This design was run with modified .lib files in place of the original ASAP7 PDK's. Gate delays, capacitances and power were changed (see the excerpt below), so these are not the results of the original ASAP7. The PDK's .lef, .gds and wire RC files are unchanged.

--- src/rtl/mult_hilo_ctrl.sv ---
// HI/LO back-end for MULT/MULTU: drives operand magnitudes to an external 32x32
// unsigned multiplier, waits LATENCY cycles, then commits the sign-corrected product.
// Optional macro MULT_HILO_ACC_EN adds the ACC input for MADD/MADDU accumulation.
module mult_hilo_ctrl #(
  parameter int DATA_WIDTH = 32,
  parameter int LATENCY    = 2
) (
  input  logic                  CLK,
  input  logic                  RST,
  input  logic                  START,
  input  logic                  SIGNED,
`ifdef MULT_HILO_ACC_EN
  input  logic                  ACC,
`endif
  input  logic [DATA_WIDTH-1:0] OP_A,
  input  logic [DATA_WIDTH-1:0] OP_B,
  output logic [DATA_WIDTH-1:0] MUL_A,
  output logic [DATA_WIDTH-1:0] MUL_B,
  input  logic [DATA_WIDTH-1:0] MUL_HI,
  input  logic [DATA_WIDTH-1:0] MUL_LO,
  input  logic                  MTHI,
  input  logic                  MTLO,
  input  logic [DATA_WIDTH-1:0] WDATA,
  output logic [DATA_WIDTH-1:0] HI,
  output logic [DATA_WIDTH-1:0] LO,
  output logic                  BUSY,
  output logic                  DONE
);

  localparam int         PW       = 2 * DATA_WIDTH;
  localparam logic [3:0] CNT_LOAD = 4'(LATENCY - 1);

  typedef enum logic [0:0] {S_IDLE = 1'b0, S_WAIT = 1'b1} state_t;

  state_t                state_q, state_d;
  logic [3:0]            cnt_q, cnt_d;
  logic                  neg_q, neg_d;
  logic [DATA_WIDTH-1:0] mul_a_q, mul_a_d;
  logic [DATA_WIDTH-1:0] mul_b_q, mul_b_d;
  logic [DATA_WIDTH-1:0] hi_q, hi_d;
  logic [DATA_WIDTH-1:0] lo_q, lo_d;
  logic                  done_q, done_d;
  logic [PW-1:0]         prod_s;
  logic [PW-1:0]         corr_s;
  logic [PW-1:0]         commit_s;
`ifdef MULT_HILO_ACC_EN
  logic                  acc_q, acc_d;
`endif

  // Two's-complement magnitude; 0x80000000 maps onto itself and is read as unsigned.
  function automatic logic [DATA_WIDTH-1:0] magnitude(input logic [DATA_WIDTH-1:0] x,
                                                       input logic sgn);
    if (sgn && x[DATA_WIDTH-1]) begin
      magnitude = ~x + DATA_WIDTH'(1);
    end else begin
      magnitude = x;
    end
  endfunction

  // Sign correction of the unsigned product, plus optional accumulate into {HI,LO}.
  always_comb begin
    prod_s = {MUL_HI, MUL_LO};
    if (neg_q) begin
      corr_s = ~prod_s + PW'(1);
    end else begin
      corr_s = prod_s;
    end
`ifdef MULT_HILO_ACC_EN
    if (acc_q) begin
      commit_s = {hi_q, lo_q} + corr_s;
    end else begin
      commit_s = corr_s;
    end
`else
    commit_s = corr_s;
`endif
  end

  // Next-state and datapath update.
  always_comb begin
    state_d = state_q;
    cnt_d   = cnt_q;
    neg_d   = neg_q;
    mul_a_d = mul_a_q;
    mul_b_d = mul_b_q;
    hi_d    = hi_q;
    lo_d    = lo_q;
    done_d  = 1'b0;
`ifdef MULT_HILO_ACC_EN
    acc_d   = acc_q;
`endif
    case (state_q)
      S_IDLE: begin
        // START wins over a same-cycle move; the move is simply dropped.
        if (START) begin
          mul_a_d = magnitude(OP_A, SIGNED);
          mul_b_d = magnitude(OP_B, SIGNED);
          neg_d   = SIGNED & (OP_A[DATA_WIDTH-1] ^ OP_B[DATA_WIDTH-1]);
          cnt_d   = CNT_LOAD;
          state_d = S_WAIT;
`ifdef MULT_HILO_ACC_EN
          acc_d   = ACC;
`endif
        end else begin
          if (MTHI) begin
            hi_d = WDATA;
          end else begin
            hi_d = hi_q;
          end
          if (MTLO) begin
            lo_d = WDATA;
          end else begin
            lo_d = lo_q;
          end
        end
      end
      S_WAIT: begin
        if (cnt_q != 4'd0) begin
          cnt_d = cnt_q - 4'd1;
        end else begin
          {hi_d, lo_d} = commit_s;
          done_d       = 1'b1;
          state_d      = S_IDLE;
        end
      end
      default: begin
        state_d = S_IDLE;
      end
    endcase
  end

  // State register; reset also aborts an in-flight multiply without a DONE pulse.
  always_ff @(posedge CLK) begin
    if (RST) begin
      state_q <= S_IDLE;
      cnt_q   <= 4'd0;
      neg_q   <= 1'b0;
      mul_a_q <= '0;
      mul_b_q <= '0;
      hi_q    <= '0;
      lo_q    <= '0;
      done_q  <= 1'b0;
`ifdef MULT_HILO_ACC_EN
      acc_q   <= 1'b0;
`endif
    end else begin
      state_q <= state_d;
      cnt_q   <= cnt_d;
      neg_q   <= neg_d;
      mul_a_q <= mul_a_d;
      mul_b_q <= mul_b_d;
      hi_q    <= hi_d;
      lo_q    <= lo_d;
      done_q  <= done_d;
`ifdef MULT_HILO_ACC_EN
      acc_q   <= acc_d;
`endif
    end
  end

  assign MUL_A = mul_a_q;
  assign MUL_B = mul_b_q;
  assign HI    = hi_q;
  assign LO    = lo_q;
  assign DONE  = done_q;
  assign BUSY  = (state_q == S_WAIT);

endmodule

--- config.mk ---
export PLATFORM = asap7
export DESIGN_NAME = mult_hilo_ctrl
export DESIGN_NICKNAME = d
export VERILOG_FILES = /design/src/rtl/mult_hilo_ctrl.sv
export SDC_FILE = /design/constraint.sdc
export NUM_CORES = 1
export LEC_CHECK = 0
export ABC_AREA = 0
export BC_NLDM_LIB_FILES = /design/modified/asap7sc7p5t_AO_RVT_FF_nldm_211120.lib /design/modified/asap7sc7p5t_INVBUF_RVT_FF_nldm_220122.lib /design/modified/asap7sc7p5t_OA_RVT_FF_nldm_211120.lib /design/modified/asap7sc7p5t_SIMPLE_RVT_FF_nldm_211120.lib /design/modified/asap7sc7p5t_SEQ_RVT_FF_nldm_220123.lib
export BUFFER_PORTS_ARGS = -buffer_cell BUFx3_ASAP7_75t_R
export CAP_MARGIN = 15
export CELL_PAD_IN_SITES_DETAIL_PLACEMENT = 1
export CELL_PAD_IN_SITES_GLOBAL_PLACEMENT = 2
export CORE_ASPECT_RATIO = 1.2
export CORE_MARGIN = 1.2
export CORE_UTILIZATION = 34
export CORNER = BC
export CTS_BUF_LIST = BUFx8_ASAP7_75t_R
export CTS_CLUSTER_DIAMETER = 5
export DETAILED_ROUTE_END_ITERATION = 6
export GPL_ROUTABILITY_DRIVEN = 0
export PLACE_DENSITY_LB_ADDON = 0.05
export SKIP_CTS_REPAIR_TIMING = 1
export SLEW_MARGIN = 20
export SYNTH_ARGS = -nofsm -noshare
export SYNTH_HDL_FRONTEND = slang
export SYNTH_SLANG_ARGS = --single-unit
--- constraint.sdc ---
# times in ps, capacitances in fF
create_clock -name CLK -period 470 [get_ports CLK]
set_input_delay 141 -clock CLK [delete_from_list [all_inputs] [get_ports CLK]]
set_output_delay 141 -clock CLK [all_outputs]
set_load 1 [all_outputs]
--- asap7_excerpts/config.mk ---
# Some lines of asap7/config.mk
# The design's config.mk overrides what is set with ?=.
export DONT_USE_CELLS          = *x1p*_ASAP7* *xp*_ASAP7*
export DONT_USE_CELLS          += SDF* ICG*
export IO_PLACER_H             ?= M4
export IO_PLACER_V             ?= M5
export PLACE_DENSITY ?= 0.60
export MIN_ROUTING_LAYER       ?= M2
export MIN_CLK_ROUTING_LAYER   ?= M4
export MAX_ROUTING_LAYER       ?= M7
--- asap7_excerpts/tech.lef ---
# Some lines of asap7/lef/asap7_tech_1x_201209.lef
LAYER M1
  TYPE ROUTING ;
  DIRECTION VERTICAL ;
  PITCH 0.036 ;
  WIDTH 0.018 ;
END M1
LAYER M2
  TYPE ROUTING ;
  DIRECTION HORIZONTAL ;
  WIDTH 0.018 ;
  PITCH 0.045 0.036 ;
END M2
LAYER M3
  TYPE ROUTING ;
  DIRECTION VERTICAL ;
  PITCH 0.036 ;
  WIDTH 0.018 ;
END M3
LAYER M4
  TYPE ROUTING ;
  DIRECTION HORIZONTAL ;
  PITCH 0.048 ;
  WIDTH 0.024 ;
END M4
LAYER M5
  TYPE ROUTING ;
  DIRECTION VERTICAL ;
  PITCH 0.048 ;
  WIDTH 0.024 ;
END M5
LAYER M6
  TYPE ROUTING ;
  DIRECTION HORIZONTAL ;
  PITCH 0.064 ;
  WIDTH 0.032 ;
END M6
LAYER M7
  TYPE ROUTING ;
  DIRECTION VERTICAL ;
  PITCH 0.064 ;
  WIDTH 0.032 ;
  TYPE ROUTING ;
  DIRECTION VERTICAL ;
END M7
# Some lines of asap7/lef/asap7sc7p5t_28_R_1x_220121a.lef
SITE asap7sc7p5t
  CLASS CORE ;
  SIZE 0.054 BY 0.270 ;
END asap7sc7p5t
--- asap7_excerpts/setRC.tcl ---
# Some lines of asap7/setRC.tcl
# Resistance in kohm and capacitance in fF, per um of wire. Final timing uses extracted values instead.
set_layer_rc -layer M2 -resistance 4.62311E-02 -capacitance 1.84542E-01
set_layer_rc -layer M3 -resistance 3.63251E-02 -capacitance 1.53955E-01
set_layer_rc -layer M4 -resistance 2.03083E-02 -capacitance 1.89434E-01
set_layer_rc -layer M5 -resistance 1.93005E-02 -capacitance 1.71593E-01
set_layer_rc -layer M6 -resistance 1.18619E-02 -capacitance 1.76146E-01
set_layer_rc -layer M7 -resistance 1.25311E-02 -capacitance 1.47030E-01
set_wire_rc -signal -resistance 3.23151E-02 -capacitance 1.73323E-01
set_wire_rc -clock -resistance 5.13971E-02 -capacitance 1.44549E-01
--- asap7_excerpts/modified/cells.lib ---
/* modified .lib (not the original values) */
/* Excerpt of the modified library that the flow read. It holds, for a selection of cell families,
   the type with the most instances after synthesis of the first run. It also covers part of the
   worst setup path after layout of the first run. Delay tables are given for some arcs of that
   path, cut to the rows and columns near its slews and loads. Where several tables fit an arc's
   edges, the slowest sets its delay; tables that set no delay on this path are left out. The other
   tables are samples, cut to their first index points. Units and nominal conditions, the same in
   each file, are given once. Other cells, attributes and tables are omitted. */
/* /design/modified/asap7sc7p5t_AO_RVT_FF_nldm_211120.lib (modified) */
library (asap7sc7p5t_AO_RVT_FF_nldm_211120) {
  delay_model : table_lookup;
  capacitive_load_unit (1,ff);
  leakage_power_unit : "1pW";
  time_unit : "1ps";
  voltage_unit : "1V";
  nom_voltage : 0.77;
  lu_table_template (delay_template_7x7_x1) {
    variable_1 : input_net_transition;
    variable_2 : total_output_net_capacitance;
  }
  cell (AO21x1_ASAP7_75t_R) {
    area : 0.08748;
    leakage_power () {
      value : 95.9577;
    }
    pin (Y) {
      direction : output;
      function : "(A1 * A2) + (B)";
    }
    pin (A1) {
      direction : input;
      capacitance : 0.74401;
      rise_capacitance : 0.74401;
      fall_capacitance : 0.733916;
    }
    pin (A2) {
      direction : input;
      capacitance : 0.761008;
      rise_capacitance : 0.761008;
      fall_capacitance : 0.760801;
    }
    pin (B) {
      direction : input;
      capacitance : 0.761356;
      rise_capacitance : 0.752182;
      fall_capacitance : 0.761356;
    }
  }
  cell (AOI221x1_ASAP7_75t_R) {
    area : 0.20412;
    pin (Y) {
      direction : output;
      function : "(!A1 * !B1 * !C) + (!A1 * !B2 * !C) + (!A2 * !B1 * !C) + (!A2 * !B2 * !C)";
      timing () {
        related_pin : "B2";
        timing_sense : negative_unate;
        timing_type : combinational;
        when : "(A1 * !A2 * B1 * !C)";
        cell_rise (delay_template_7x7_x1) {
          index_1 ("10, 20, 40");
          index_2 ("0.72, 1.44");
          values ( \
            "14.1488, 17.6865", \
            "16.7556, 20.6247", \
            "20.4053, 25.0492" \
          );
        }
      }
    }
    pin (A1) {
      direction : input;
      capacitance : 1.1708;
      rise_capacitance : 1.15032;
      fall_capacitance : 1.1708;
    }
    pin (A2) {
      direction : input;
      capacitance : 1.11565;
      rise_capacitance : 1.10367;
      fall_capacitance : 1.11565;
    }
    pin (B1) {
      direction : input;
      capacitance : 1.17367;
      rise_capacitance : 1.15496;
      fall_capacitance : 1.17367;
    }
    pin (B2) {
      direction : input;
      capacitance : 1.12464;
      rise_capacitance : 1.11354;
      fall_capacitance : 1.12464;
    }
    pin (C) {
      direction : input;
      capacitance : 1.14401;
      rise_capacitance : 1.14401;
      fall_capacitance : 1.1426;
    }
  }
}
/* /design/modified/asap7sc7p5t_INVBUF_RVT_FF_nldm_220122.lib (modified) */
library (asap7sc7p5t_INVBUF_RVT_FF_nldm_211120) {
  lu_table_template (delay_template_7x7_x1) {
    variable_1 : input_net_transition;
    variable_2 : total_output_net_capacitance;
  }
  cell (BUFx2_ASAP7_75t_R) {
    area : 0.0729;
    leakage_power () {
      value : 80.0203;
    }
    pin (Y) {
      direction : output;
      function : "A";
    }
    pin (A) {
      direction : input;
      capacitance : 0.738614;
      rise_capacitance : 0.738614;
      fall_capacitance : 0.738184;
    }
  }
  cell (BUFx3_ASAP7_75t_R) {
    area : 0.08748;
    pin (Y) {
      direction : output;
      function : "A";
      timing () {
        related_pin : "A";
        timing_sense : positive_unate;
        timing_type : combinational;
        cell_fall (delay_template_7x7_x1) {
          index_1 ("5, 10");
          index_2 ("2.88, 5.76");
          values ( \
            "12.9586, 15.512", \
            "14.4768, 17.0238" \
          );
        }
      }
    }
    pin (A) {
      direction : input;
      capacitance : 0.887697;
      rise_capacitance : 0.887508;
      fall_capacitance : 0.887697;
    }
  }
  cell (INVx1_ASAP7_75t_R) {
    area : 0.04374;
    leakage_power () {
      value : 25.1145;
    }
    pin (Y) {
      direction : output;
      function : "!A";
      timing () {
        related_pin : "A";
        timing_sense : negative_unate;
        timing_type : combinational;
        cell_rise (delay_template_7x7_x1) {
          index_1 ("5, 10, 20");
          index_2 ("0.72, 1.44");
          values ( \
            "5.86879, 8.10032", \
            "7.5389, 10.0005", \
            "9.90243, 13.1722" \
          );
        }
      }
    }
    pin (A) {
      direction : input;
      capacitance : 0.690553;
      rise_capacitance : 0.690515;
      fall_capacitance : 0.690553;
    }
  }
}
/* /design/modified/asap7sc7p5t_OA_RVT_FF_nldm_211120.lib (modified) */
library (asap7sc7p5t_OA_RVT_FF_nldm_211120) {
  lu_table_template (delay_template_7x7_x1) {
    variable_1 : input_net_transition;
    variable_2 : total_output_net_capacitance;
  }
  power_lut_template (power_template_7x7_x1) {
    variable_1 : input_transition_time;
    variable_2 : total_output_net_capacitance;
  }
  cell (OA211x2_ASAP7_75t_R) {
    area : 0.11664;
    pin (Y) {
      direction : output;
      function : "(A1 * B * C) + (A2 * B * C)";
      timing () {
        related_pin : "B";
        timing_sense : positive_unate;
        timing_type : combinational;
        when : "(A1 * A2 * C)";
        cell_fall (delay_template_7x7_x1) {
          index_1 ("10, 20, 40");
          index_2 ("1.44, 2.88");
          values ( \
            "37.4732, 41.4415", \
            "41.7894, 45.7634", \
            "51.3944, 55.3238" \
          );
        }
      }
    }
    pin (A1) {
      direction : input;
      capacitance : 0.568224;
      rise_capacitance : 0.563471;
      fall_capacitance : 0.568224;
    }
    pin (A2) {
      direction : input;
      capacitance : 0.59894;
      rise_capacitance : 0.59857;
      fall_capacitance : 0.59894;
    }
    pin (B) {
      direction : input;
      capacitance : 0.458868;
      rise_capacitance : 0.458868;
      fall_capacitance : 0.451806;
    }
    pin (C) {
      direction : input;
      capacitance : 0.469624;
      rise_capacitance : 0.469624;
      fall_capacitance : 0.461099;
    }
  }
  cell (OA21x2_ASAP7_75t_R) {
    area : 0.10206;
    leakage_power () {
      value : 110.105;
    }
    pin (Y) {
      direction : output;
      function : "(A1 * B) + (A2 * B)";
      internal_power () {
        related_pin : "B";
        when : "(!A1 * A2)";
        rise_power (power_template_7x7_x1) {
          index_1 ("5, 10, 20");
          index_2 ("1.44, 2.88");
          values ( \
            "0.207834, 0.217452", \
            "0.202186, 0.211166", \
            "0.197634, 0.20406" \
          );
        }
      }
    }
    pin (A1) {
      direction : input;
      capacitance : 0.649275;
      rise_capacitance : 0.640626;
      fall_capacitance : 0.649275;
    }
    pin (A2) {
      direction : input;
      capacitance : 0.680915;
      rise_capacitance : 0.680915;
      fall_capacitance : 0.680842;
    }
    pin (B) {
      direction : input;
      capacitance : 0.668137;
      rise_capacitance : 0.668137;
      fall_capacitance : 0.660715;
    }
  }
}
/* /design/modified/asap7sc7p5t_SIMPLE_RVT_FF_nldm_211120.lib (modified) */
library (asap7sc7p5t_SIMPLE_RVT_FF_nldm_250407) {
  lu_table_template (delay_template_7x7) {
    variable_1 : input_net_transition;
    variable_2 : total_output_net_capacitance;
  }
  power_lut_template (power_template_7x7) {
    variable_1 : input_transition_time;
    variable_2 : total_output_net_capacitance;
  }
  cell (AND2x2_ASAP7_75t_R) {
    area : 0.08748;
    cell_leakage_power : 106.012;
    leakage_power () {
      value : 106.012;
    }
    pin (Y) {
      direction : output;
      function : "(A * B)";
      timing () {
        related_pin : "A";
        timing_sense : positive_unate;
        timing_type : combinational;
        cell_rise (delay_template_7x7) {
          index_1 ("5, 10");
          index_2 ("1.44, 2.88, 5.76");
          values ( \
            "12.3142, 14.4228, 18.0601", \
            "13.1362, 15.2427, 18.8752" \
          );
        }
      }
    }
    pin (A) {
      direction : input;
      capacitance : 0.661667;
      rise_capacitance : 0.661667;
      fall_capacitance : 0.648456;
    }
    pin (B) {
      direction : input;
      capacitance : 0.675103;
      rise_capacitance : 0.674083;
      fall_capacitance : 0.675103;
    }
  }
  cell (NAND2x1_ASAP7_75t_R) {
    area : 0.08748;
    cell_leakage_power : 67.9112;
    leakage_power () {
      value : 67.9112;
    }
    pin (Y) {
      direction : output;
      function : "(!A) + (!B)";
      timing () {
        related_pin : "A";
        timing_sense : negative_unate;
        timing_type : combinational;
        cell_rise (delay_template_7x7) {
          index_1 ("5, 10, 20");
          index_2 ("0.72, 1.44, 2.88");
          values ( \
            "7.67739, 9.65963, 13.5128", \
            "9.30004, 11.2941, 15.1735", \
            "12.1714, 14.544, 18.5764" \
          );
        }
      }
    }
    pin (A) {
      direction : input;
      capacitance : 1.2732;
      rise_capacitance : 1.2732;
      fall_capacitance : 1.23347;
    }
    pin (B) {
      direction : input;
      capacitance : 1.27505;
      rise_capacitance : 1.27315;
      fall_capacitance : 1.27505;
    }
  }
  cell (NOR2x1_ASAP7_75t_R) {
    area : 0.08748;
    cell_leakage_power : 44.4967;
    leakage_power () {
      value : 44.4967;
    }
    pin (Y) {
      direction : output;
      function : "(!A * !B)";
      timing () {
        related_pin : "A";
        timing_sense : negative_unate;
        timing_type : combinational;
        cell_rise (delay_template_7x7) {
          index_1 ("5, 10");
          index_2 ("0.72, 1.44, 2.88");
          values ( \
            "9.47291, 12.1103, 17.2688", \
            "11.1745, 13.896, 19.0803" \
          );
        }
      }
    }
    pin (A) {
      direction : input;
      capacitance : 1.05676;
      rise_capacitance : 1.02117;
      fall_capacitance : 1.05676;
    }
    pin (B) {
      direction : input;
      capacitance : 1.07106;
      rise_capacitance : 1.07106;
      fall_capacitance : 1.06916;
    }
  }
  cell (OR3x1_ASAP7_75t_R) {
    area : 0.08748;
    cell_leakage_power : 106.298;
    leakage_power () {
      value : 106.298;
    }
    pin (Y) {
      direction : output;
      function : "(A) + (B) + (C)";
    }
    pin (A) {
      direction : input;
      capacitance : 0.777897;
      rise_capacitance : 0.777897;
      fall_capacitance : 0.776436;
    }
    pin (B) {
      direction : input;
      capacitance : 0.729693;
      rise_capacitance : 0.715737;
      fall_capacitance : 0.729693;
    }
    pin (C) {
      direction : input;
      capacitance : 0.769059;
      rise_capacitance : 0.753464;
      fall_capacitance : 0.769059;
    }
  }
  cell (OR4x1_ASAP7_75t_R) {
    area : 0.10206;
    pin (Y) {
      direction : output;
      function : "(A) + (B) + (C) + (D)";
      timing () {
        related_pin : "B";
        timing_sense : positive_unate;
        timing_type : combinational;
        cell_fall (delay_template_7x7) {
          index_1 ("40, 80, 160");
          index_2 ("1.44, 2.88, 5.76");
          values ( \
            "46.7818, 53.4183, 64.5873", \
            "55.316, 62.1183, 73.5139", \
            "69.7994, 76.8493, 88.4084" \
          );
        }
      }
      timing () {
        related_pin : "D";
        timing_sense : positive_unate;
        timing_type : combinational;
        cell_fall (delay_template_7x7) {
          index_1 ("20, 40");
          index_2 ("0.72, 1.44, 2.88");
          values ( \
            "38.6123, 42.6203, 49.1558", \
            "41.9157, 46.0089, 52.6386" \
          );
        }
      }
    }
    pin (A) {
      direction : input;
      capacitance : 0.781747;
      rise_capacitance : 0.781747;
      fall_capacitance : 0.779902;
    }
    pin (B) {
      direction : input;
      capacitance : 0.730238;
      rise_capacitance : 0.716551;
      fall_capacitance : 0.730238;
    }
    pin (C) {
      direction : input;
      capacitance : 0.728677;
      rise_capacitance : 0.713603;
      fall_capacitance : 0.728677;
    }
    pin (D) {
      direction : input;
      capacitance : 0.750227;
      rise_capacitance : 0.733837;
      fall_capacitance : 0.750227;
    }
  }
  cell (OR5x1_ASAP7_75t_R) {
    area : 0.11664;
    pin (Y) {
      direction : output;
      function : "(A) + (B) + (C) + (D) + (E)";
      timing () {
        related_pin : "D";
        timing_sense : positive_unate;
        timing_type : combinational;
        cell_fall (delay_template_7x7) {
          index_1 ("5, 10");
          index_2 ("1.44, 2.88, 5.76");
          values ( \
            "47.5244, 54.6926, 66.4994", \
            "48.8243, 55.9742, 67.7942" \
          );
        }
      }
    }
    pin (A) {
      direction : input;
      capacitance : 0.675135;
      rise_capacitance : 0.675135;
      fall_capacitance : 0.672869;
    }
    pin (B) {
      direction : input;
      capacitance : 0.621749;
      rise_capacitance : 0.60819;
      fall_capacitance : 0.621749;
    }
    pin (C) {
      direction : input;
      capacitance : 0.619364;
      rise_capacitance : 0.605147;
      fall_capacitance : 0.619364;
    }
    pin (D) {
      direction : input;
      capacitance : 0.619847;
      rise_capacitance : 0.604526;
      fall_capacitance : 0.619847;
    }
    pin (E) {
      direction : input;
      capacitance : 0.668362;
      rise_capacitance : 0.652065;
      fall_capacitance : 0.668362;
    }
  }
  cell (XNOR2x2_ASAP7_75t_R) {
    area : 0.16038;
    cell_leakage_power : 185.238;
    leakage_power () {
      value : 185.238;
    }
    pin (Y) {
      direction : output;
      function : "(A * B) + (!A * !B)";
      timing () {
        related_pin : "A";
        timing_sense : non_unate;
        timing_type : combinational;
        cell_rise (delay_template_7x7) {
          index_1 ("5, 10");
          index_2 ("1.44, 2.88");
          values ( \
            "20.3206, 22.5426", \
            "21.4529, 23.6802" \
          );
        }
      }
      internal_power () {
        related_pin : "B";
        rise_power (power_template_7x7) {
          index_1 ("5, 10");
          index_2 ("1.44, 2.88, 5.76");
          values ( \
            "1.80658, 1.83509, 1.85928", \
            "1.78932, 1.81612, 1.8418" \
          );
        }
      }
    }
    pin (A) {
      direction : input;
      capacitance : 1.11471;
      rise_capacitance : 1.1081;
      fall_capacitance : 1.11471;
    }
    pin (B) {
      direction : input;
      capacitance : 1.04477;
      rise_capacitance : 1.04477;
      fall_capacitance : 0.945764;
    }
  }
}
/* /design/modified/asap7sc7p5t_SEQ_RVT_FF_nldm_220123.lib (modified) */
library (asap7sc7p5t_SEQ_RVT_FF_nldm_220123) {
  lu_table_template (delay_template_7x7) {
    variable_1 : input_net_transition;
    variable_2 : total_output_net_capacitance;
  }
  power_lut_template (passive_power_template_7x1) {
    variable_1 : input_transition_time;
  }
  cell (DFFHQNx1_ASAP7_75t_R) {
    area : 0.2916;
    leakage_power () {
      value : 153.712;
    }
    pin (QN) {
      direction : output;
      function : "IQN";
      timing () {
        related_pin : "CLK";
        timing_sense : non_unate;
        timing_type : rising_edge;
        cell_rise (delay_template_7x7) {
          index_1 ("5, 10");
          index_2 ("0.72, 1.44");
          values ( \
            "33.0798, 36.3445", \
            "34.6212, 37.8469" \
          );
        }
      }
    }
    pin (CLK) {
      direction : input;
      capacitance : 0.464589;
      rise_capacitance : 0.46053;
      fall_capacitance : 0.464589;
      internal_power () {
        when : "(!D * !QN)";
        fall_power (passive_power_template_7x1) {
          index_1 ("5, 10, 20");
          values ( \
            "0.854027, 0.847134, 0.840998" \
          );
        }
      }
    }
    pin (D) {
      direction : input;
      capacitance : 0.553001;
      rise_capacitance : 0.553001;
      fall_capacitance : 0.551138;
    }
    ff (IQN,IQNN) {
      clocked_on : "CLK";
      next_state : "!D";
    }
  }
}
The following results are with the modified .lib, not the original.
The excerpt's cells in the synthesized netlist of the first run
{"lib_cell": "INVx1", "count": 154, "area_um2": 6.736}
{"lib_cell": "DFFHQNx1", "count": 135, "area_um2": 39.366}
{"lib_cell": "OR3x1", "count": 89, "area_um2": 7.786}
{"lib_cell": "OA21x2", "count": 87, "area_um2": 8.879}
{"lib_cell": "OA211x2", "count": 68, "area_um2": 7.932}
{"lib_cell": "BUFx2", "count": 67, "area_um2": 4.884}
{"lib_cell": "AO21x1", "count": 62, "area_um2": 5.424}
{"lib_cell": "NAND2x1", "count": 62, "area_um2": 5.424}
{"lib_cell": "XNOR2x2", "count": 55, "area_um2": 8.821}
{"lib_cell": "OR4x1", "count": 54, "area_um2": 5.511}
{"lib_cell": "AND2x2", "count": 34, "area_um2": 2.974}
{"lib_cell": "NOR2x1", "count": 25, "area_um2": 2.187}
{"lib_cell": "OR5x1", "count": 17, "area_um2": 1.983}
{"lib_cell": "AOI221x1", "count": 10, "area_um2": 2.041}
{"lib_cell": "BUFx3", "count": 1, "area_um2": 0.087}
{"lib_cell": "other types (20)", "count": 217, "area_um2": 28.329}
{"lib_cell": "all cells", "count": 1137, "area_um2": 138.364}

Slew, load and delay along the final worst setup path of the first run
Loads are pin plus wire capacitance. Wire resistance can move a delay away from a plain table lookup.
{"block": "layout_launch", "path_type": "input -> register", "port_arrival_ps": 141.0}
{"lib_cell": "BUFx3", "pins": "A->Y", "edges": "fall->fall", "input_wire_delay_ps": 0.1, "input_slew_ps": 0.3, "fanout": 4, "output_load_fF": 4.01, "arc_delay_ps": 12.3, "out_arrival_ps": 153.4}
{"lib_cell": "OR5x1", "pins": "D->Y", "edges": "fall->fall", "input_wire_delay_ps": 0.4, "input_slew_ps": 9.9, "fanout": 5, "output_load_fF": 4.91, "arc_delay_ps": 63.7, "out_arrival_ps": 217.5}
{"lib_cell": "OR4x2", "pins": "B->Y", "edges": "fall->fall", "input_wire_delay_ps": 1.1, "input_slew_ps": 48.1, "fanout": 7, "output_load_fF": 7.46, "arc_delay_ps": 68.4, "out_arrival_ps": 287.0}
{"lib_cell": "OR4x1", "pins": "B->Y", "edges": "fall->fall", "input_wire_delay_ps": 2.4, "input_slew_ps": 42.1, "fanout": 2, "output_load_fF": 1.62, "arc_delay_ps": 48.0, "out_arrival_ps": 337.5}
{"lib_cell": "OR4x1", "pins": "D->Y", "edges": "fall->fall", "input_wire_delay_ps": 0.1, "input_slew_ps": 21.4, "fanout": 1, "output_load_fF": 0.56, "arc_delay_ps": 38.0, "out_arrival_ps": 375.6}
{"lib_cell": "OA211x2", "pins": "B->Y", "edges": "fall->fall", "input_wire_delay_ps": 0.0, "input_slew_ps": 14.8, "fanout": 1, "output_load_fF": 1.25, "arc_delay_ps": 39.0, "out_arrival_ps": 414.6}
{"lib_cell": "AOI221x1", "pins": "B2->Y", "edges": "fall->rise", "input_wire_delay_ps": 0.1, "input_slew_ps": 14.8, "fanout": 1, "output_load_fF": 0.62, "arc_delay_ps": 14.9, "out_arrival_ps": 429.6}
{"block": "layout_path_end", "t_arrival_ps": 429.7, "required_time_ps": 503.4, "slack_ps": 73.7}

The following results are with the modified .lib, not the original.
==> results.sh, run 1 <==
export IMPL_outcome="finished clean"
export IMPL_rsz0062_at_grt="false"
export IMPL_grt_max_degree=59
export IMPL_hpwl_mm=3.68
export IMPL_irDropWorstVdd_mv=2.83
export IMPL_max_freq_mhz=2520
export IMPL_path_common_cell="OR4x1"
export IMPL_first_iter_violations=238
export IMPL_m4_usage=0.0383
export IMPL_worstPathArrival_ps=430
export IMPL_drc=0
export IMPL_report_final_slew_viol_count=0
export IMPL_syn_nets=1303
export IMPL_crit_required_ps=503
export IMPL_slowest_delay_ps=68
export IMPL_die_x_um=20.8
export IMPL_finalClockSkew_ps=3.30
export IMPL_grt_pass1_vias=10877
export IMPL_die_h_um=24.5
export IMPL_syn_area_per_cell_um2=0.122
export IMPL_io_pins=296
export IMPL_detail_route_antenna_nets=0
export IMPL_crit_family="simple AND/OR/NAND/NOR gates"
export IMPL_initial_core_util=0.345
export IMPL_relSlewSlack=0.424
export IMPL_ys_ff_latch=135
export IMPL_ys_types=35
export IMPL_period_share=0.843
export IMPL_regArea_um2=39.4
export IMPL_min_path_type="reg2reg"
export IMPL_netlist_area_um2=138
export IMPL_clk_pin_slew_ps=11
export IMPL_cp_start_kind="input pin"
export IMPL_p_leak_nw=122
export IMPL_nFillCells=2633
export IMPL_path_cells="BUFx3, OR5x1, OR4x2, OR4x1, OR4x1, OA211x2, AOI221x1"
export IMPL_insertion_delay_ps=49
export IMPL_syn_to_final_growth_pct=23.0
export IMPL_end_kind="flip-flop"
export IMPL_max_cap_violations=0
export IMPL_routed_wl_mm=4.69
export IMPL_multiInputGateArea_um2=87.3
export IMPL_synth_warnings=1
export IMPL_finish_utilization=0.424
export IMPL_m2_usage=0.241
export IMPL_powerDensity_mw_per_mm2=8860
export IMPL_htreeDepth=4
export IMPL_hold_violations=0
export IMPL_critPathKind="in2reg"
export IMPL_tightest_slew_ps=184
export IMPL_worstPathMaxFanout=7
export IMPL_grt_pass1_wl_mm=6.73
export IMPL_critPathSlowestCell="OR4x2"
export IMPL_wire_per_inst_um=2.97
export IMPL_cts_made_buffers=17
export IMPL_num_vias=11704
export IMPL_core_area_um2=402
export IMPL_die_area_um2=510
export IMPL_cts_tree="done"
export IMPL_io_buffers=295
export IMPL_final_common_cell="BUFx3"
export IMPL_clkSinkCount=135
export IMPL_first_pass_iters=4
export IMPL_grt_ovfl_total=0
export IMPL_antenna_cells=0
export IMPL_use_m3=0.224
export IMPL_layout_common_cells="BUFx3 (315), INVx1 (154), DFFHQNx1 (135)"
export IMPL_worstPathBufferInverterCount=1
export IMPL_seq_area_frac_synth=0.285
export IMPL_syn_inst=1137
export IMPL_grt_use_total=0.109
export IMPL_rows=81
export IMPL_layout_drive_gt1_share=0.494
export IMPL_drt_vias_per_instance=7.41
export IMPL_setup_tns_ps=0
export IMPL_period_minus_slack_ps=396
export IMPL_final_net_count=1572
export IMPL_setup_violations_final=0
export IMPL_cts_buffer_depth=2
export IMPL_gr_max_usage_layer="M2"
export IMPL_ctsRootBufferMaster="BUFx8"
## worst reg2reg max path: stages, from the launching register on
cell and delay [ps]:
DFFHQNx1 40, BUFx3 45, AND2x2 45, AO21x1 44
BUFx3 35, OA211x2 66, AO21x1 22, AND2x2 12
## per-stage QoR
| stage | total power [mW] | hold WS (ps) | cell area, um^2 | setup slack (ps) | cells |
|---|---|---|---|---|---|
| final | 1.51 | 44.0 | 170 | 73.7 | 1580 |
| after global routing | 1.55 | 45.8 | 170 | 70.9 | 1580 |
| after CTS | 1.52 | 44.6 | 170 | 78.0 | 1580 |
| after detailed placement | 1.14 | 44.0 | 166 | 28.8 | 1549 |
| after global placement | 1.14 | 43.8 | 166 | 30.4 | 1549 |
| after floorplan | 0.949 | 42.7 | 138 | 53.3 | 1137 |
## cells in the mapped netlist
cell / count / area [um^2]
OR4x2: 1 / 0.117
AO32x1: 10 / 1.17
NOR2x1: 25 / 2.19
AND2x2: 34 / 2.97
NAND2x1: 62 / 5.42
OR5x1: 17 / 1.98
OA33x2: 1 / 0.146
BUFx2: 67 / 4.88
OA211x2: 68 / 7.93
INVx1: 154 / 6.74
AND3x1: 19 / 1.66
OR2x2: 39 / 3.41
AO22x1: 17 / 2.23
OAI21x1: 12 / 1.40
XOR2x2: 49 / 7.86
AO31x2: 5 / 1.17
AO21x1: 62 / 5.42
BUFx3: 1 / 0.0875
NOR3x1: 1 / 0.160
OR3x1: 89 / 7.79
OA31x2: 8 / 1.75
XNOR2x2: 55 / 8.82
AO221x1: 3 / 0.437
AND4x1: 8 / 0.816
NAND3x1: 2 / 0.321
AND5x1: 1 / 0.117
DFFHQNx1: 135 / 39.4
AOI211x1: 13 / 2.27
OR4x1: 54 / 5.51
OR3x2: 2 / 0.204
AO33x2: 1 / 0.146
AOI221x1: 10 / 2.04
OA21x2: 87 / 8.88
AO22x2: 1 / 0.146
AOI21x1: 24 / 2.80
## final cells by class
class / instances / area share
inverters: 154 / 0.0398
flip-flops and latches: 135 / 0.231
repair buffers: 318 / 0.164
well taps: 162 / 0.0278
clock buffers: 17 / 0.0175
clock inverters: 14 / 0.00591
multi-input cells: 780 / 0.513
## path summary, 6_finish.rpt
path | start | end | slack [ps] | depth (start not counted)
max | MUL_LO[1] | HI[27] | 74 | 7
min | LO[5] | LO[5] | 44 | 1
max reg2reg | BUSY | LO[9] | 156 | 7
min reg2reg | LO[5] | LO[5] | 44 | 1
## cells by family after synthesis
family	count (synthesis)	share of synthesized area
and+or+nand+nor	354	0.236
DFF	135	0.285
buffers and inverters	222	0.0846
AOI/OAI and AO/OA	322	0.274
xor gates and xnor gates	104	0.121
## per-layer routing
metal,part of all wire,routed length (um)
M5,0.032,150
M2,0.40,1890
M3,0.48,2250
M4,0.085,399
M7,0,0
M6,0,0
## where the power goes
group | internal [mW] | leakage (nW) | switching, mW | total (mW)
clock network | 0.204 | 2.90 | 0.178 | 0.382
registers | 0.585 | 22.3 | 0.0221 | 0.607
logic | 0.287 | 97.3 | 0.232 | 0.520
## flip-flops by register name (all words and copies together), names as in the netlist
register / count
BUSY: 1
DONE: 1
HI: 32
LO: 32
MUL_A: 32
MUL_B: 32
cnt_q: 4
neg_q: 1
(Power assumes the default switching activity.)
==> inputs of run 2 (changes only) <==
CORE_UTILIZATION = 31   (was 34)
clock period = 360 ps   (was 470 ps; I/O delays follow)
The following results are with the modified .lib, not the original.
==> run 2 against run 1 <==
  * Flip-flop and latch count stayed put
  * Count of clock-buffer cells in the layout unchanged
  * Hold slack improved by 0.16 ps
  * Clock skew shrank 0.66 ps
  * Critical endpoint unchanged
  * Highest routed layer unchanged
==> results.sh, run 2 (synthesized netlist as in run 1, its figures left out) <==
export IMPL_grt_ovfl_total=0
export IMPL_report_final_slew_viol_count=0
export IMPL_grt_max_degree=53
export IMPL_final_common_cell="BUFx3"
export IMPL_period_share=0.958
export IMPL_p_leak_nw=131
export IMPL_r2r_cells=7
export IMPL_wl_m3_mm=2.39
export IMPL_tightest_slew_ps=136
export IMPL_first_pass_iters=4
export IMPL_detail_route_antenna_nets=0
export IMPL_m2Wirelength_mm=1.95
export IMPL_rr_startpoint="cnt_q[0]"
export IMPL_crit_required_ps=393
export IMPL_finalClockSkew_ps=2.64
export IMPL_end_kind="flip-flop"
export IMPL_htreeDepth=4
export IMPL_final_net_count=1674
export IMPL_die_x_um=21.7
export IMPL_wire_per_inst_um=2.90
export IMPL_grt_use_total=0.105
export IMPL_clk_pin_slew_ps=11
export IMPL_hpwl_mm=3.99
export IMPL_layout_drive_gt1_share=0.528
export IMPL_setup_tns_ps=0
export IMPL_cts_made_buffers=17
export IMPL_cts_tree="done"
export IMPL_drc=0
export IMPL_grt_pass1_vias=11513
export IMPL_worstPathMaxFanout=4
export IMPL_io_buffers=295
export IMPL_powerDensity_mw_per_mm2=11100
export IMPL_ctsRootBufferMaster="BUFx8"
export IMPL_reg2reg_to="LO[3]"
export IMPL_m4_length_um=372
export IMPL_grt_pass1_wl_mm=7.06
export IMPL_io_pins=296
export IMPL_irDropWorstVdd_mv=3.16
export IMPL_initial_core_util=0.314
export IMPL_min_path_type="reg2reg"
export IMPL_drt_vias_per_instance=7.23
export IMPL_reg2reg_slack_ps=73
export IMPL_max_freq_mhz=2900
export IMPL_die_h_um=25.5
export IMPL_period_minus_slack_ps=345
export IMPL_max_cap_violations=0
export IMPL_worstPathArrival_ps=378
export IMPL_cp_start_kind="input pin"
export IMPL_rsz0062_at_grt="false"
export IMPL_first_iter_violations=170
export IMPL_die_area_um2=554
export IMPL_insertion_delay_ps=48
export IMPL_core_area_um2=441
export IMPL_num_vias=12214
export IMPL_outcome="finished clean"
export IMPL_min_from="LO[24]"
export IMPL_clkSinkCount=135
export IMPL_holdPathEnd="LO[24]"
export IMPL_place_area_um2=176
export IMPL_setup_violations_final=0
export IMPL_layout_common_cells="BUFx3 (412), INVx1 (158), DFFHQNx1 (135)"
export IMPL_antenna_cells=0
export IMPL_syn_to_final_growth_pct=29.9
export IMPL_rows=85
export IMPL_hold_depth=1
export IMPL_postLayoutCellArea_um2=180
export IMPL_cts_buffer_depth=2
export IMPL_critPathKind="in2reg"
export IMPL_relSlewSlack=0.576
export IMPL_routed_wl_mm=4.89
export IMPL_hold_violations=0
## run 2: how the worst max path moves through the flow
| stage | slack (ps) | depth (start not counted) | startpoint | to |
|---|---|---|---|---|
| 2_1_floorplan | -18 | 7 | MUL_LO[2] | HI[8] |
| 3_3_place_gp | -26 | 7 | MUL_LO[10] | HI[27] |
| 3_5_place_dp | -27 | 7 | MUL_LO[10] | HI[27] |
| 4_1_cts | 19 | 7 | MUL_LO[10] | HI[27] |
| 5_1_grt | 13 | 7 | MUL_LO[10] | HI[27] |
| 6_report | 15 | 7 | MUL_LO[10] | HI[27] |
## run 2: routing by layer
layer,track usage,part of all wire
M2,0.223,0.40
M3,0.219,0.49
M4,0.0363,0.076
M5,0.0294,0.036
M6,0,0
M7,0,0
## run 2: layout make-up
class | instances | area [um^2]
clock inverter | 14 | 0.860
fill | 2934 | 262
tap | 170 | 4.96
sequential | 135 | 39.4
inverter | 154 | 6.78
timing repair buffer | 420 | 37.2
clock buffer | 17 | 2.97
multi-input combinational | 780 | 87.5
## run 2: critical path: stages
cell      delay [ps]
BUFx3             10
OR5x1             58
OR4x2             59
OR4x1             46
OR4x1             38
OA211x2           39
AOI221x1          16
## run 2: power by group
part           leakage [nW]  switching, mW  total (mW)  internal (mW)
Sequential             22.3         0.0297       0.793          0.764
Clock                  2.77          0.225       0.487          0.262
Combinational           106          0.310       0.710          0.400
Total                   131          0.565        1.99           1.43
## run 2: through the flow
| step | cells | hold WS, ps | power (mW) | util | setup slack, ps |
|---|---|---|---|---|---|
| after floorplan | 1137 | 42.7 | 1.24 | - | -17.7 |
| after global placement | 1659 | 44.0 | 1.53 | 0.399 | -25.8 |
| after detailed placement | 1659 | 43.9 | 1.53 | 0.399 | -27.4 |
| after CTS | 1690 | 44.6 | 2.01 | 0.407 | 19.1 |
| after global routing | 1690 | 45.2 | 2.05 | 0.407 | 13.0 |
| final | 1690 | 44.2 | 1.99 | 0.407 | 15.1 |
==> inputs of run 3 (changes only) <==
CORE_ASPECT_RATIO = 0.6   (was 1.2)
The following results are with the modified .lib, not the original.
==> run 3 against run 2 <==
  * Routed wire length grew 5.4%
  * Clock skew grew 0.72 ps
  * Via count grew 3.7%
  * Total power grew 3.4%
  * Maximum frequency grew 0.87%
  * Hold slack lost 0.26 ps
  * Combinational power grew 1%
  * Flip-flop and latch count is the same
  * Core utilization grew 0.47 points
  * Critical endpoint unchanged
==> results.sh, run 3 (synthesized netlist as in run 1, its figures left out) <==
export IMPL_min_from="LO[17]"
export IMPL_crit_required_ps=394
export IMPL_period_minus_slack_ps=342
export IMPL_min_path_type="reg2reg"
export IMPL_hold_depth=1
export IMPL_ctsRootBufferMaster="BUFx8"
export IMPL_routed_wl_mm=5.16
export IMPL_core_area_um2=441
export IMPL_layout_drive_gt1_share=0.538
export IMPL_reg2reg_slack_ps=60
export IMPL_final_common_cell="BUFx3"
export IMPL_worstPathArrival_ps=376
export IMPL_finish_utilization=0.412
export IMPL_antenna_cells=0
export IMPL_die_h_um=18.8
export IMPL_first_iter_violations=263
export IMPL_wire_per_inst_um=3.05
export IMPL_clkSinkCount=135
export IMPL_detail_route_antenna_nets=0
export IMPL_max_cap_violations=0
export IMPL_hpwl_mm=4.18
export IMPL_dp_cells=1659
export IMPL_crit_family="simple AND/OR/NAND/NOR gates"
export IMPL_wl_m3_mm=1.97
export IMPL_worstPathMaxFanout=5
export IMPL_critPathKind="in2reg"
export IMPL_slowest_delay_ps=51
export IMPL_path_cells="BUFx3, OR5x1, BUFx3, OR4x2, OR4x1, OR4x1, OA211x2, AOI221x1"
export IMPL_grt_max_degree=53
export IMPL_final_net_count=1693
export IMPL_rsz0062_at_grt="false"
export IMPL_cts_made_buffers=17
export IMPL_report_final_slew_viol_count=0
export IMPL_insertion_delay_ps=48
export IMPL_powerDensity_mw_per_mm2=11300
export IMPL_num_vias=12665
export IMPL_clk_pin_slew_ps=13
export IMPL_whs_ps=43.9
export IMPL_io_pins=296
export IMPL_finalClockSkew_ps=3.37
export IMPL_p_leak_nw=134
export IMPL_htreeDepth=4
export IMPL_holdPathEnd="LO[17]"
export IMPL_r2r_cells=7
export IMPL_setup_violations_final=0
export IMPL_rr_startpoint="cnt_q[0]"
export IMPL_grt_ovfl_total=0
export IMPL_die_x_um=29.7
export IMPL_first_pass_iters=4
export IMPL_cp_start_kind="input pin"
export IMPL_period_share=0.950
export IMPL_irDropWorstVdd_mv=5.15
export IMPL_grt_use_total=0.109
export IMPL_relSlewSlack=0.530
export IMPL_tightest_slew_ps=150
export IMPL_hold_violations=0
export IMPL_syn_to_final_growth_pct=31.3
export IMPL_finalPower_mw=2.06
export IMPL_initial_core_util=0.314
export IMPL_drc=0
export IMPL_grt_pass1_wl_mm=7.30
export IMPL_reg2reg_to="LO[27]"
export IMPL_cts_buffer_depth=2
export IMPL_m2Wirelength_mm=2.28
export IMPL_end_kind="flip-flop"
export IMPL_path_depth=8
export IMPL_outcome="finished clean"
export IMPL_drt_vias_per_instance=7.49
export IMPL_worstPathBufferInverterCount=2
export IMPL_fin_cells=1691
export IMPL_grt_pass1_vias=11854
export IMPL_layout_common_cells="BUFx3 (432), INVx1 (152), DFFHQNx1 (135)"
export IMPL_rows=60
export IMPL_m4_length_um=570
export IMPL_max_freq_mhz=2920
export IMPL_setup_tns_ps=0
export IMPL_critPathSlowestCell="OR4x2"
export IMPL_io_buffers=295
export IMPL_cts_tree="done"
export IMPL_die_area_um2=557
## run 3: where the power goes
part	internal, mW	leakage (nW)	switching [mW]
combinational	0.402	108	0.318
clock	0.277	3.18	0.269
sequential	0.762	22.3	0.0298
## run 3: cell type report
| cell class | count | area (um^2) |
|---|---|---|
| clock buffers | 17 | 2.97 |
| flip-flops and latches | 135 | 39.4 |
| multi-input cells | 780 | 87.5 |
| well taps | 151 | 4.40 |
| inverters | 154 | 6.78 |
| fillers | 2860 | 259 |
| clock inverters | 15 | 1.78 |
| repair buffers | 439 | 38.8 |
## run 3: per-stage QoR
step                setup slack [ps]  instance area (um^2)
floorplan                      -17.7                   139
global placement               -23.6                   177
detailed placement             -25.1                   177
CTS                             24.4                   182
global route                    15.4                   182
finish                          18.1                   182
## run 3: worst register-to-register path, stage delays in order (launching register included)
cell and delay [ps]:
DFFHQNx1 51, AND4x1 40, AND2x2 36, AO21x1 43
BUFx3 29, OA21x2 44, OA21x2 26, OA21x2 24
## run 3: routing by layer
| layer | vias to the layer above | share of wire | GRT usage |
|---|---|---|---|
| M2 | 6865 | 0.44 | 0.265 |
| M6 | 0 | 0 | 0 |
| M3 | 772 | 0.38 | 0.175 |
| M4 | 270 | 0.11 | 0.0549 |
| M1 | 4758 | - | - |
| M7 | - | 0 | 0 |
| M5 | 0 | 0.066 | 0.0425 |
## run 3: how the worst max path moves through the flow
stage / start / end / slack, ps
floorplan: MUL_LO[2] / HI[8] / -18
global placement: MUL_LO[10] / HI[7] / -24
detailed placement: MUL_LO[10] / HI[7] / -25
CTS: MUL_LO[10] / HI[27] / 24
global route: MUL_LO[2] / HI[27] / 15
finish: MUL_LO[2] / HI[27] / 18
